===== config.mk =====
export PLATFORM = ihp-sg13g2
export DESIGN_NAME = serial_subtractor_flat
export DESIGN_NICKNAME = d
export VERILOG_FILES = /design/src/rtl/arith_pkg.sv /design/src/rtl/serial_subtractor_if.sv /design/src/rtl/full_adder.sv /design/src/rtl/sub_slice.sv /design/src/rtl/serial_subtractor.sv /design/src/flat_wrapper.sv
export SDC_FILE = /design/constraint.sdc
export NUM_CORES = 1
export LEC_CHECK = 0
export BUFFER_PORTS_ARGS = -buffer_cell sg13g2_buf_2
export CAP_MARGIN = 0
export CORE_ASPECT_RATIO = 0.9
export CORE_UTILIZATION = 40
export CTS_BUF_LIST = sg13g2_buf_8
export CTS_CLUSTER_SIZE = 5
export DETAILED_ROUTE_END_ITERATION = 6
export PLACE_DENSITY_LB_ADDON = 0.2
export SYNTH_ARGS = -nofsm -noshare
export SYNTH_HDL_FRONTEND = slang
export SYNTH_SLANG_ARGS = --single-unit
export TNS_END_PERCENT = 20

===== constraint.sdc =====
create_clock -name clk -period 2.5 [get_ports clk]
set_clock_uncertainty 0.05 [all_clocks]
set_input_delay 0.125 -clock clk [delete_from_list [all_inputs] [get_ports clk]]
set_output_delay 0.125 -clock clk [all_outputs]
set_load 0.1 [all_outputs]

===== src/rtl/arith_pkg.sv =====
// Shared definitions for the serial subtractor: FSM encoding and sizing helpers.
// Latency: n/a (types and constant functions only).
// Backpressure: n/a.
package arith_pkg;

  typedef enum logic [1:0] {
    ST_IDLE = 2'd0,
    ST_RUN  = 2'd1,
    ST_DONE = 2'd2
  } state_t;

  // Number of DIGIT-wide chunks needed to cover SIZE bits.
  function automatic int nchunk(input int size, input int digit);
    return size / digit;
  endfunction

  // One spare bit so the counter can never alias on the last chunk.
  function automatic int cnt_width(input int n);
    return $clog2(n) + 1;
  endfunction

endpackage


===== src/rtl/serial_subtractor_if.sv =====
// Request/result bundle of the serial subtractor.
// Latency: n/a (wires only).
// Backpressure: none; start is ignored while busy, consumers qualify results on done.
interface serial_subtractor_if #(
  parameter int SIZE = 8
);
  logic            start;
  logic [SIZE-1:0] A;
  logic [SIZE-1:0] B;
  logic            bin;
  logic            busy;
  logic            done;
  logic [SIZE-1:0] Diff;
  logic            bout;
  logic            overflow;
  logic            zero;

  modport master (
    output start, A, B, bin,
    input  busy, done, Diff, bout, overflow, zero
  );

  modport slave (
    input  start, A, B, bin,
    output busy, done, Diff, bout, overflow, zero
  );
endinterface


===== src/rtl/full_adder.sv =====
// One-bit full adder cell.
// Latency: combinational.
// Backpressure: none.
module full_adder (
  input  logic a,
  input  logic b,
  input  logic cin,
  output logic s,
  output logic cout
);
  assign s    = a ^ b ^ cin;
  assign cout = (a & b) | (cin & (a ^ b));
endmodule


===== src/rtl/sub_slice.sv =====
// DIGIT-wide subtract chunk: a + ~b + cin through a ripple of full_adder cells.
// Latency: combinational.
// Backpressure: none.
module sub_slice #(
  parameter int DIGIT = 1
) (
  input  logic [DIGIT-1:0] a,
  input  logic [DIGIT-1:0] b,
  input  logic             cin,
  output logic [DIGIT-1:0] sum,
  output logic             cout
);
  logic [DIGIT:0] c;

  assign c[0] = cin;
  assign cout = c[DIGIT];

  for (genvar i = 0; i < DIGIT; i++) begin : g_fa
    full_adder u_fa (
      .a    (a[i]),
      .b    (~b[i]),
      .cin  (c[i]),
      .s    (sum[i]),
      .cout (c[i+1])
    );
  end
endmodule


===== src/rtl/serial_subtractor.sv =====
// Multi-cycle A - B - bin, DIGIT bits per clock through one reused sub_slice.
// Latency: busy for SIZE/DIGIT cycles after the capture edge, then a one-cycle done.
// Backpressure: start is only accepted in IDLE or DONE; start while busy is dropped.
module serial_subtractor
  import arith_pkg::*;
#(
  parameter int SIZE  = 8,
  parameter int DIGIT = 1
) (
  input logic               clk,
  input logic               rst,
  serial_subtractor_if.slave io
);
  localparam int NCHUNK = nchunk(SIZE, DIGIT);
  localparam int CNT_W  = cnt_width(NCHUNK);

  if (SIZE % DIGIT != 0) begin : g_bad_digit
    $error("serial_subtractor: DIGIT must divide SIZE exactly");
  end

  state_t            state, state_nxt;
  logic [SIZE-1:0]   a_sh, b_sh;
  logic [SIZE-1:0]   diff_acc, diff_nxt;
  logic              a_msb, b_msb;
  logic              carry;
  logic [CNT_W-1:0]  cnt;
  logic [DIGIT-1:0]  chunk_sum;
  logic              chunk_cout;
  logic              accept;
  logic              last_chunk;

  assign accept     = io.start && (state != ST_RUN);
  assign last_chunk = (cnt == CNT_W'(NCHUNK - 1));
  assign io.busy    = (state == ST_RUN);
  assign io.done    = (state == ST_DONE);

  // Operands shift right so the active chunk always sits in the low DIGIT bits.
  sub_slice #(.DIGIT(DIGIT)) u_slice (
    .a    (a_sh[DIGIT-1:0]),
    .b    (b_sh[DIGIT-1:0]),
    .cin  (carry),
    .sum  (chunk_sum),
    .cout (chunk_cout)
  );

  // New chunk enters at the top; after NCHUNK shifts chunk 0 lands at bit 0.
  assign diff_nxt = (diff_acc >> DIGIT) | (SIZE'(chunk_sum) << (SIZE - DIGIT));

  // State register.
  always_ff @(posedge clk) begin
    if (rst) state <= ST_IDLE;
    else     state <= state_nxt;
  end

  // Next-state: DONE accepts a new start exactly like IDLE.
  always_comb begin
    state_nxt = state;
    case (state)
      ST_IDLE: if (io.start) state_nxt = ST_RUN;
      ST_RUN:  if (last_chunk) state_nxt = ST_DONE;
      ST_DONE: state_nxt = io.start ? ST_RUN : ST_IDLE;
      default: state_nxt = ST_IDLE;
    endcase
  end

  // Datapath: capture, per-chunk accumulate, and result/flag update on the last chunk.
  always_ff @(posedge clk) begin
    if (rst) begin
      a_sh        <= '0;
      b_sh        <= '0;
      a_msb       <= 1'b0;
      b_msb       <= 1'b0;
      carry       <= 1'b0;
      cnt         <= '0;
      diff_acc    <= '0;
      io.Diff     <= '0;
      io.bout     <= 1'b0;
      io.overflow <= 1'b0;
      io.zero     <= 1'b0;
    end else if (accept) begin
      a_sh     <= io.A;
      b_sh     <= io.B;
      a_msb    <= io.A[SIZE-1];
      b_msb    <= io.B[SIZE-1];
      carry    <= ~io.bin;
      cnt      <= '0;
      diff_acc <= '0;
    end else if (state == ST_RUN) begin
      a_sh     <= a_sh >> DIGIT;
      b_sh     <= b_sh >> DIGIT;
      carry    <= chunk_cout;
      cnt      <= cnt + CNT_W'(1);
      diff_acc <= diff_nxt;
      if (last_chunk) begin
        io.Diff     <= diff_nxt;
        io.bout     <= ~chunk_cout;
        io.overflow <= (a_msb != b_msb) && (diff_nxt[SIZE-1] != a_msb);
        io.zero     <= (diff_nxt == '0);
      end
    end
  end
endmodule


===== src/flat_wrapper.sv =====
// flat-port wrapper written by rule: the top's interface ports become plain ports
module serial_subtractor_flat import arith_pkg::*;
#(
  parameter int SIZE  = 8,
  parameter int DIGIT = 1
)
  (clk, rst, io_start, io_A, io_B, io_bin, io_busy, io_done, io_Diff, io_bout, io_overflow, io_zero);
  serial_subtractor_if #(.SIZE(SIZE)) io_i ();
  input logic clk;
  input logic rst;
  input wire logic [$bits(io_i.start)-1:0] io_start;
  input wire logic [$bits(io_i.A)-1:0] io_A;
  input wire logic [$bits(io_i.B)-1:0] io_B;
  input wire logic [$bits(io_i.bin)-1:0] io_bin;
  output wire logic [$bits(io_i.busy)-1:0] io_busy;
  output wire logic [$bits(io_i.done)-1:0] io_done;
  output wire logic [$bits(io_i.Diff)-1:0] io_Diff;
  output wire logic [$bits(io_i.bout)-1:0] io_bout;
  output wire logic [$bits(io_i.overflow)-1:0] io_overflow;
  output wire logic [$bits(io_i.zero)-1:0] io_zero;
  assign io_i.start = io_start;
  assign io_i.A = io_A;
  assign io_i.B = io_B;
  assign io_i.bin = io_bin;
  assign io_busy = io_i.busy;
  assign io_done = io_i.done;
  assign io_Diff = io_i.Diff;
  assign io_bout = io_i.bout;
  assign io_overflow = io_i.overflow;
  assign io_zero = io_i.zero;
  serial_subtractor #(.SIZE(SIZE), .DIGIT(DIGIT)) u_core (.clk(clk), .rst(rst), .io(io_i));
endmodule

# Word level (Yosys, flattened, before mapping)

Index checks and enable logic that the tools add are counted.

Input port bits: 20
Flip-flop bits (word level): 44
Output and inout bits: 13

Equal/unequal tests: 8
Muxes and demuxes: 10
Bitwise operators: 10
Add/subtract/negate cells: 1
Reduce and logical (&&, ||, !) cells: 8

Operators with widths:

| cell                | number |
|---|---|
| $mux 8              | 4 |
| $logic_not 8->1     | 1 |
| $or 7x8->8          | 1 |
| $pmux 2 s3          | 1 |
| $add 4x1->4 const B | 1 |
| $eq 4x3->1 const B  | 1 |
| $mux 2              | 2 |
| $ne 2x1->1 const B  | 2 |
| $not 1->1           | 4 |
| $mux 1              | 3 |
| $reduce_and 3->1    | 1 |
| $and 1x1->1         | 2 |
| $eq 2x1->1 const B  | 1 |
| $eq 2x2->1 const B  | 1 |
| $logic_and 1x1->1   | 2 |
| $logic_not 2->1     | 1 |
| $ne 1x1->1          | 2 |
| $ne 2x2->1 const B  | 1 |
| $reduce_and 2->1    | 1 |
| $reduce_bool 2->1   | 1 |
| $reduce_or 2->1     | 1 |
| $xor 1x1->1         | 2 |
| $or 1x1->1          | 1 |

# Depth between registers and ports, before layout

Gate-level depths: netlist of the first run.

Depth in word-level cells: 6
Mapped depth: 6
Gate-level depth less buffers: 5

# Hierarchy

Synthesis of the first run repeated with hierarchy kept, for this count alone.

Cell total of the unflattened synthesis: 221
Area, all modules: 3913.7 µm²

By module, submodules not included:

| module            | cells an instance | area each (µm²) | sequential area each (µm²) | times used |
|---|---|---|---|---|
| serial_subtractor | 215               | 3853.8          | 2106.5                     | 1 |
| full_adder        | 5                 | 52.6            | 0.0                        | 1 |
| sub_slice         | 1                 | 7.3             | 0.0                        | 1 |

# Worst setup path after synthesis of the first run

Ideal clock, no wire load.

Path type: register -> register
Start: register u_core.state[1]
End: register u_core.b_sh[5]
Buffers on the path: 2
Arrival: 0.809 ns
Required time: 2.319 ns
Stages on the path, launching flop included: 7
Period minus slack after synthesis: 0.990 ns
Setup time: 0.131 ns
Setup slack: 1.510 ns
Cells stage by stage: dfrbpq_1 > nand2b_2 > buf_8 > inv_4 > buf_2 > nor2_1 > nor3_1

Elaborated cells between the ends (all ways): 5
Classes of those cells: eq/ne: 2; mux: 1; reduce/logical: 2

RTL lines:

| item                               | RTL line                | source |
|---|---|---|
| from (decl)                        | serial_subtractor.sv:21 | `state_t state, state_nxt;` |
| from (signal assigned)             | serial_subtractor.sv:52 | `else state <= state_nxt;` |
| $eq 2x1->1                         | n/a                     |  |
| named net io_busy                  | flat_wrapper.sv:15      | `output wire logic [$bits(io_i.busy)-1:0] io_busy;` |
| $reduce_bool 2->1 (no source line) | n/a                     |  |
| to (signal assigned)               | serial_subtractor.sv:82 | `b_sh <= io.B;` |
| to (signal assigned)               | serial_subtractor.sv:90 | `b_sh <= b_sh >> DIGIT;` |
| to (decl)                          | serial_subtractor.sv:22 | `logic [SIZE-1:0] a_sh, b_sh;` |

The timed path passes the listed nets, and every way through them passes these cells.
A chain may end at the register's enable or synchronous reset.

# Worst setup path after layout of the first run

Start: register u_core.state[1]
End: register u_core.io.zero (netlist name)

Longest elaborated chain between the ends: 4
Elaborated cells between the ends (all ways): 5
Classes of those cells: eq/ne: 2; bitwise: 1; reduce/logical: 2

Ends and longest elaborated chain:

| item                                  | RTL line                | source |
|---|---|---|
| $ne 2x1->1                            | serial_subtractor.sv:32 | `assign accept = io.start && (state != ST_RUN);` |
| $logic_and 1x1->1                     | serial_subtractor.sv:32 |  |
| $not 1->1 (no source line)            | n/a                     |  |
| $reduce_and 3->1 (no source line) (*) | n/a                     |  |

Mark *: on every way between the ends. The rest lies on a longest branch, timed or not.

==> impl_results.md, run 1 <==
- RePlAce Congestion: 0.473
- Flops & latches, synth: 43
- NumNets Final: 326
- Post-synthesis mux area share: 7.52%
- Outcome: finished clean
- CP top delay family: simple AND/OR/NAND/NOR gates
- Crit-path cells: nand2b_2 -> buf_1 -> nor3_2 -> buf_1 -> nand3b_1 -> a21oi_1
- Initial core utilization: 41.3%
- Die H: 128 um
- Top cells by count, synth: dfrbpq_1 (43), nor2_1 (37), nand2_1 (25)
- Peak VDD IR: 3.69 mV
- Largest net degree at the start of global routing: 9
- CP Buf/Inv Count: 2
- Worst R2R End: u_core.io.zero
- Distinct cells, synth: 29
- Initial antenna violation count: 0
- Total GRT Usage: 5.38%
- Max cap viols: 0
- Metal2 usage: 14.3%
- Xor/xnor share of the synthesized area: 1.88%
- Tmin final: 1.39 ns
- Pre-antenna DRT Iters: 4
- Worst setup path endpoint: u_core.io.zero
- FF-to-FF Start: u_core.state[1]
- GR Layer Usage Metal3: 8.15%
- Synth top area cells: dfrbpq_1 (55%), mux2_1 (7.5%), nor2_1 (7.0%)
- Largest family of logic cells by synthesized area: simple AND/OR/NAND/NOR gates
- Area grow syn2layout: 21.1%
- Synthesis Warnings: 1
- Worst skew pair latency: 0.17 ns
- Detailed placement HPWL: 4.90 mm
- Routed via count: 1619
- Crit. Startpoint: u_core.state[1]
- Core Util, Final: 50.0%
- Fmax: 719 MHz
- Crit path max fanout: 8
- Crit. path cell count: 6
- Via density: 5.24
- Fin crit share: 55.6%
- Power per cell area: 330 nW/um^2
- Top FF cell, synth: dfrbpq_1
- Synthesized area per cell: 17.8 um^2
- Final-report setup violation count: 0
- R2R setup slack: 1.11 ns
- Busiest grt layer: Metal2
- Clock sinks: 43
- Setup_tns: 0 ns
- Clock transition at path regs: 0.03 ns
- Final instance area: 4680 um^2
- Number of fill cells: 537
- Slew @ Worst Pin: 0.279 ns
- Max Slew Vio Count: 0
- Width of the die: 139 um
- CTS root buf: buf_8
- Complex-gate fraction of the synthesized area: 6.86%
- Num CTS Buffers: 9
- Diodes inserted: 0
- 1st-iter DRT viols: 72
- Final Hold Fails: 0
- Vias in the first global route: 1676
- Clk buf depth: 2
- Worst Setup Start Kind: flip-flop
- Share of layout cells above drive strength 1: 20.4%
- H-tree Lvls: 3
- Residual DRC: 0
- Post_cts resized: 0
- CTS Hold Buffers Added: 0
- Routed wl Metal4: 26 um
- CTS tree: built
- Row count: 24
- Post-CTS Setup Bufs: 0
- Grt ovf: 0
- CORE AREA: 9360 um^2
- Worst-case reg-to-reg path depth: 6
- Pleak: 0.316 uW
- Die Area: 17800 um^2
- Placement Cell Area: 4440 um^2
- Detail Route Metal3 WL: 2.88 mm
- Final WL: 6.40 mm
- # Taps: 0
- Netlist Area Pre-Place: 3860 um^2
- Worst setup EP type: flip-flop
- Max incr delay on CP: 0.25 ns
- Setup ws final: 1.11 ns
- Sequential area share after synthesis: 54.5%
- RSZ-0062 raised after global routing: false
- Metal2 WL: 3.50 mm
- Worst setup path class: reg -> reg
- Post-synthesis simple-gate area fraction: 24.7%
- Cells after synthesis: 217
- Routed Antenna Nets: 0
- Most common cell in the synthesized netlist: dfrbpq_1
- I/O pins: 33
- Area share of the largest cell type after synthesis: 54.5%
- Arrival @ worst endpoint: 1.39 ns
- Max-fanout violation count: 0
- Hold Crit Class: in -> reg
- Wire per inst: 20.7 um
- Crit-path most repeated cell: buf_1
- Synth area leader: dfrbpq_1
- Place WS: 1.12 ns
- Metal4 Resource Use GR: 0%
- Slew margin rel.: 88.9%
- First-pass GRT wire length: 10.4 mm
- Port Buffers: 32
- Critical path data required time: 2.49 ns
- CP max-delay cell: nor3_2
==> cell type report <==
class                           instances  area (um^2)  share of cell area, %
Clock inverter                          5         27.2                  0.582
Tie cell                               43          312                   6.67
Clock buffer                            9          212                   4.54
Timing Repair Buffer                   50          421                   9.00
Multi-Input combinational cell        157         1580                   33.8
Inverter                                2         16.3                  0.349
Sequential cell                        43         2110                   45.0
==> through the flow <==
stage	power [uW]	hold slack (ns)	cells
6_report	1550	0.0873	309
5_1_grt	1600	0.0848	309
4_1_cts	1560	0.0746	309
3_5_place_dp	1100	0.240	295
3_3_place_gp	1100	0.246	295
2_1_floorplan	1070	0.184	259
==> per-layer routing <==
| layer | share of wire [%] | vias up |
|---|---|---|
| Metal5 | 0 | - |
| Metal4 | 0.41 | 0 |
| Metal3 | 45 | 14 |
| Metal2 | 55 | 712 |
| Metal1 | - | 893 |
==> cell families (layout without fill, tap and decap cells) <==
| group | count (synthesis) | after routing |
|---|---|---|
| AND/OR/NAND/NOR | 111 | 111 |
| flip-flops | 43 | 43 |
| AO/OA/AOI/OAI | 25 | 25 |
| multiplexers | 16 | 16 |
| buffers and inverters | 16 | 66 |
| XOR/XNOR | 5 | 5 |
| other | 1 | 43 |
==> power breakdown <==
group	switching [uW]	internal, uW
Clock	178	270
Sequential	12.2	967
Combinational	65.8	51.4
==> worst min-delay path by stage <==
stage              startpoint        endpoint  cells after the start
2_1_floorplan         io_A[7]    u_core.a_msb                      2
3_3_place_gp   u_core.io.zero  u_core.io.zero                      2
3_5_place_dp   u_core.io.zero  u_core.io.zero                      2
4_1_cts                   rst    u_core.b_msb                      2
5_1_grt                   rst    u_core.carry                      2
6_report                  rst    u_core.carry                      2
==> placed cells by master (no fill, tap or decap), types with 2 or more instances in the layout <==
master | netlist | final
mux2_1 | 16 | 16
a21oi_2 | 7 | 7
nor2b_1 | 4 | 4
nand2b_1 | 4 | 4
buf_2 | 5 | 32
o21ai_1 | 3 | 3
nand2_2 | 8 | 8
buf_1 | 6 | 18
nor2_2 | 2 | 2
nand3_1 | 5 | 5
nand2_1 | 25 | 25
nor3_1 | 17 | 17
xnor2_1 | 2 | 2
tiehi | 1 | 43
nor3_2 | 3 | 3
nor2_1 | 37 | 37
inv_1 | 1 | 6
dfrbpq_1 | 43 | 43
buf_8 | 2 | 9
a21oi_1 | 15 | 15
xor2_1 | 3 | 3
==> flip-flops by register name, summed over array words and instances (netlist names) <==
register and count:
u_core.a_sh 8, u_core.a_msb 1, u_core.carry 1, u_core.state 2
u_core.b_msb 1, u_core.io.zero 1, u_core.b_sh 8, u_core.io.bout 1
u_core.io.overflow 1, u_core.diff_acc 7, u_core.cnt 4, u_core.io.Diff 8
No activity file was read; power rests on OpenSTA's default activity.
==> run 2: changes to the inputs <==
==> constraint.sdc (replaced) <==
create_clock -name clk -period 1.4 [get_ports clk]
set_clock_uncertainty 0.05 [all_clocks]
set_input_delay 0.07 -clock clk [delete_from_list [all_inputs] [get_ports clk]]
set_output_delay 0.07 -clock clk [all_outputs]
set_load 0.1 [all_outputs]
==> impl_results.md, run 2 (synthesized netlist as in run 1, its figures left out) <==
- CP Buf/Inv Count: 3
- Critical path data required time: 1.39 ns
- Number of fill cells: 543
- CP max-delay cell: dfrbpq_1
- CTS root buf: buf_8
- Largest net degree at the start of global routing: 9
- Via density: 5.11
- Max incr delay on CP: 0.18 ns
- RePlAce Congestion: 0.465
- Crit. Startpoint: u_core.state[1]
- Max Slew Vio Count: 0
- Peak VDD IR: 5.70 mV
- Fin crit share: 82.1%
- Worst R2R End: u_core.a_sh[4]
- Crit-path cells: nand2b_2 -> buf_1 -> buf_1 -> buf_1 -> nor2_1 -> nor3_1
- Max-fanout violation count: 0
- Final-report setup violation count: 0
- Initial antenna violation count: 0
- Post-CTS Setup Bufs: 0
- Vias in the first global route: 1747
- Num CTS Buffers: 9
- Worst setup path class: reg -> reg
- Initial core utilization: 41.3%
- Diodes inserted: 0
- Residual DRC: 0
- Arrival @ worst endpoint: 1.14 ns
- Setup_tns: 0 ns
- Slew margin rel.: 90.0%
- First-pass GRT wire length: 10.2 mm
- Pleak: 0.312 uW
- NumNets Final: 328
- Final WL: 6.22 mm
- Worst setup EP type: flip-flop
- Largest regs: u_core.a_sh x8, u_core.b_sh x8, u_core.io.Diff x8
- Worst setup path endpoint: u_core.a_sh[4]
- FF-to-FF Start: u_core.state[1]
- Crit path max fanout: 7
- Outcome: finished clean
- Pre-antenna DRT Iters: 2
- Wire per inst: 20.0 um
- Total GRT Usage: 5.25%
- Clk buf depth: 2
- H-tree Lvls: 3
- Post_cts resized: 0
- Worst skew pair latency: 0.17 ns
- Die Area: 17800 um^2
- RSZ-0062 raised after global routing: false
- Clock sinks: 43
- Hold Crit Class: in -> reg
- Routed Antenna Nets: 0
- CTS Hold Buffers Added: 0
- # Taps: 0
- Share of layout cells above drive strength 1: 20.3%
- 1st-iter DRT viols: 58
- Routed via count: 1588
- Slew @ Worst Pin: 0.250 ns
- Width of the die: 139 um
- Fmax: 870 MHz
- Placed Cells: 297
- Non-filler cells in the finished layout: 311
- CTS tree: built
- Clock transition at path regs: 0.03 ns
- R2R setup slack: 0.25 ns
- Worst Setup Start Kind: flip-flop
- Worst-case reg-to-reg path depth: 6
- Power per cell area: 589 nW/um^2
- I/O pins: 33
- CP top delay family: buffers and inverters
- Crit-path most repeated cell: buf_1
- Area grow syn2layout: 21.5%
- Port Buffers: 32
- Crit. path cell count: 6
- Row count: 24
- Tmin final: 1.15 ns
- Detailed placement HPWL: 4.73 mm
- Max cap viols: 0
- Commonest non-fill, non-tap cells in the layout: dfrbpq_1 (43), tiehi (43), nor2_1 (37), buf_2 (32), nand2_1 (25)
- Grt ovf: 0
- Final Hold Fails: 0
- CORE AREA: 9360 um^2
- Die H: 128 um
-- run 2: metrics by stage --
step / total power [uW] / setup slack, ns / utilization, % / instance area (um^2) / hold WS (ns)
2_1_floorplan: 1920 / 0.410 / - / 4170 / 0.129
3_3_place_gp: 1970 / 0.246 / 47.6 / 4450 / 0.218
3_5_place_dp: 1970 / 0.245 / 47.6 / 4450 / 0.223
4_1_cts: 2790 / 0.234 / 50.1 / 4690 / 0.0355
5_1_grt: 2870 / 0.126 / 50.1 / 4690 / 0.0319
6_report: 2760 / 0.251 / 50.1 / 4690 / 0.0415
-- run 2: final cells by class --
type | instances | area [um^2] | area share [%]
sequential | 43 | 2110 | 44.9
inverter | 2 | 16.3 | 0.348
multi-input combinational | 157 | 1580 | 33.7
clock buffer | 9 | 212 | 4.52
timing repair buffer | 52 | 435 | 9.28
tie | 43 | 312 | 6.65
clock inverter | 5 | 27.2 | 0.580
-- run 2: worst min-delay path by stage --
stage                 start             end  slack [ns]  depth (start not counted)
CTS                     rst  u_core.b_sh[4]        0.04                          2
finish                  rst  u_core.b_sh[4]        0.04                          2
global route            rst  u_core.b_sh[4]        0.03                          2
floorplan           io_A[7]    u_core.a_msb        0.13                          2
global placement    io_B[7]  u_core.b_sh[7]        0.22                          3
detailed placement  io_B[7]  u_core.b_sh[7]        0.22                          3
-- run 2: layer usage --
metal | global-route usage (%) | vias up | routed length, um
Metal3 | 8.82 | 8 | 2910
Metal1 | - | 893 | -
Metal4 | 0 | 0 | 26
Metal5 | 0 | - | 0
Metal2 | 12.7 | 687 | 3270
-- run 2: power breakdown --
group / switching, uW / internal, uW
sequential: 22.0 / 1730
clock: 324 / 483
combinational: 115 / 92.5
==> run 3: changes to the inputs <==
==> constraint.sdc (replaced) <==
create_clock -name clk -period 0.9 [get_ports clk]
set_clock_uncertainty 0.05 [all_clocks]
set_input_delay 0.045 -clock clk [delete_from_list [all_inputs] [get_ports clk]]
set_output_delay 0.045 -clock clk [all_outputs]
set_load 0.1 [all_outputs]
==> impl_results.md, run 3 (synthesized netlist as in run 1, its figures left out) <==
- Share of layout cells above drive strength 1: 25.0%
- Num CTS Buffers: 9
- Worst skew pair latency: 0.17 ns
- RSZ-0062 raised after global routing: true
- Setup_tns: -0.361 ns
- Final Hold Fails: 0
- Port Buffers: 32
- Grt ovf: 0
- Area grow syn2layout: 31.3%
- Max cap viols: 0
- Final-report setup violation count: 11
- First-pass GRT wire length: 10.4 mm
- Routed via count: 1672
- Pre-antenna DRT Iters: 4
- Worst setup EP type: flip-flop
- Max Slew Vio Count: 0
- Worst Setup Start Kind: flip-flop
- Initial core utilization: 41.3%
- Slew margin rel.: 91.4%
- Via density: 4.98
- H-tree Lvls: 3
- Fin crit share: 105%
- 1st-iter DRT viols: 80
- RePlAce Congestion: 0.474
- Pleak: 0.294 uW
- Largest regs: u_core.a_sh x8, u_core.b_sh x8, u_core.io.Diff x8
- Routed wl Metal4: 35 um
- Clock sinks: 43
- Peak VDD IR: 7.01 mV
- Hold Crit Class: in -> reg
- Final WL: 6.41 mm
- Initial antenna violation count: 0
- CTS tree: built
- Residual DRC: 0
- Number of fill cells: 538
- Slew @ Worst Pin: 0.216 ns
- Crit path max fanout: 6
- Hold depth: 2
- CORE AREA: 9360 um^2
- Pwr Total: 4350 uW
- Total GRT Usage: 5.30%
- Metal2 WL: 3.48 mm
- Worst-case reg-to-reg path depth: 6
- Max-fanout violation count: 0
- Width of the die: 139 um
- Power per cell area: 858 nW/um^2
- Fmax: 1060 MHz
- Wire per inst: 19.1 um
- Worst setup path class: reg -> reg
- # Taps: 0
- Diodes inserted: 0
- I/O pins: 33
- Routed Antenna Nets: 0
- NumNets Final: 353
- Detail Route Metal3 WL: 2.89 mm
- Die Area: 17800 um^2
- Setup ws final: -0.0455 ns
- Clock transition at path regs: 0.03 ns
- CTS root buf: buf_8
- Die H: 128 um
- Hold Worst Slack: 0.0229 ns
- Clk buf depth: 2
- Failing checks: negative setup slack
- Row count: 24
- Outcome: finished with violations
- Vias in the first global route: 1796
- Place WS: -0.0566 ns
- Critical path data required time: 0.89 ns
- Detailed placement HPWL: 5.04 mm
- Arrival @ worst endpoint: 0.94 ns
- Core Util, Final: 54.2%
- Largest net degree at the start of global routing: 9
- Tmin final: 0.945 ns
- Commonest non-fill, non-tap cells in the layout: dfrbpq_1 (43), tiehi (43), buf_2 (40), nor2_1 (36)
-- run 3: metal layers --
metal | up-vias | GRT usage [%] | part of all wire, %
Metal3 | 10 | 8.19 | 45
Metal4 | 0 | 0 | 0.55
Metal1 | 950 | - | -
Metal5 | - | 0 | 0
Metal2 | 712 | 13.9 | 54
-- run 3: per-stage QoR --
step	instance area, um^2	instances
after global placement	4760	318
after CTS	5050	335
after global routing	5070	336
after floorplan	4170	259
after detailed placement	4760	318
final	5070	336
-- run 3: layout make-up --
cell class | instances | area [um^2] | area share [%]
tie cells | 43 | 312 | 6.15
inverters | 2 | 16.3 | 0.322
clock inverters | 5 | 27.2 | 0.536
clock buffers | 9 | 212 | 4.18
flip-flops and latches | 43 | 2110 | 41.5
multi-input cells | 157 | 1590 | 31.4
repair buffers | 77 | 806 | 15.9
-- run 3: final timing paths --
check                                     start                end  slack (ns)
worst max register to register  u_core.state[1]  u_core.io.Diff[7]       -0.05
worst min register to register   u_core.io.zero     u_core.io.zero        0.25
worst max-delay path            u_core.state[1]  u_core.io.Diff[7]       -0.05
worst min-delay path                        rst     u_core.b_sh[0]        0.02
-- run 3: power by group --
group | switching [uW] | internal [uW] | total, uW
clock network | 479 | 750 | 1230
registers | 26.7 | 2690 | 2710
logic | 202 | 208 | 410
-- run 3: worst max-delay path, stage by stage (launching register included) --
cell and delay (ns):
dfrbpq_1 0.17, nand2b_2 0.12, buf_8 0.09, nor3_2 0.14
buf_2 0.14, nor2_2 0.04, nor3_2 0.07
-- run 3: timing repair --
item / 4_1_cts / 5_1_grt
cloned: 0 / 0
setup buffers: 3 / 1
hold buffers: 1 / 0
resized for setup: 3 / 5
setup endpoints to repair: 14 / 31
hold endpoints to repair: 1 / 0
pin swaps: 5 / 5
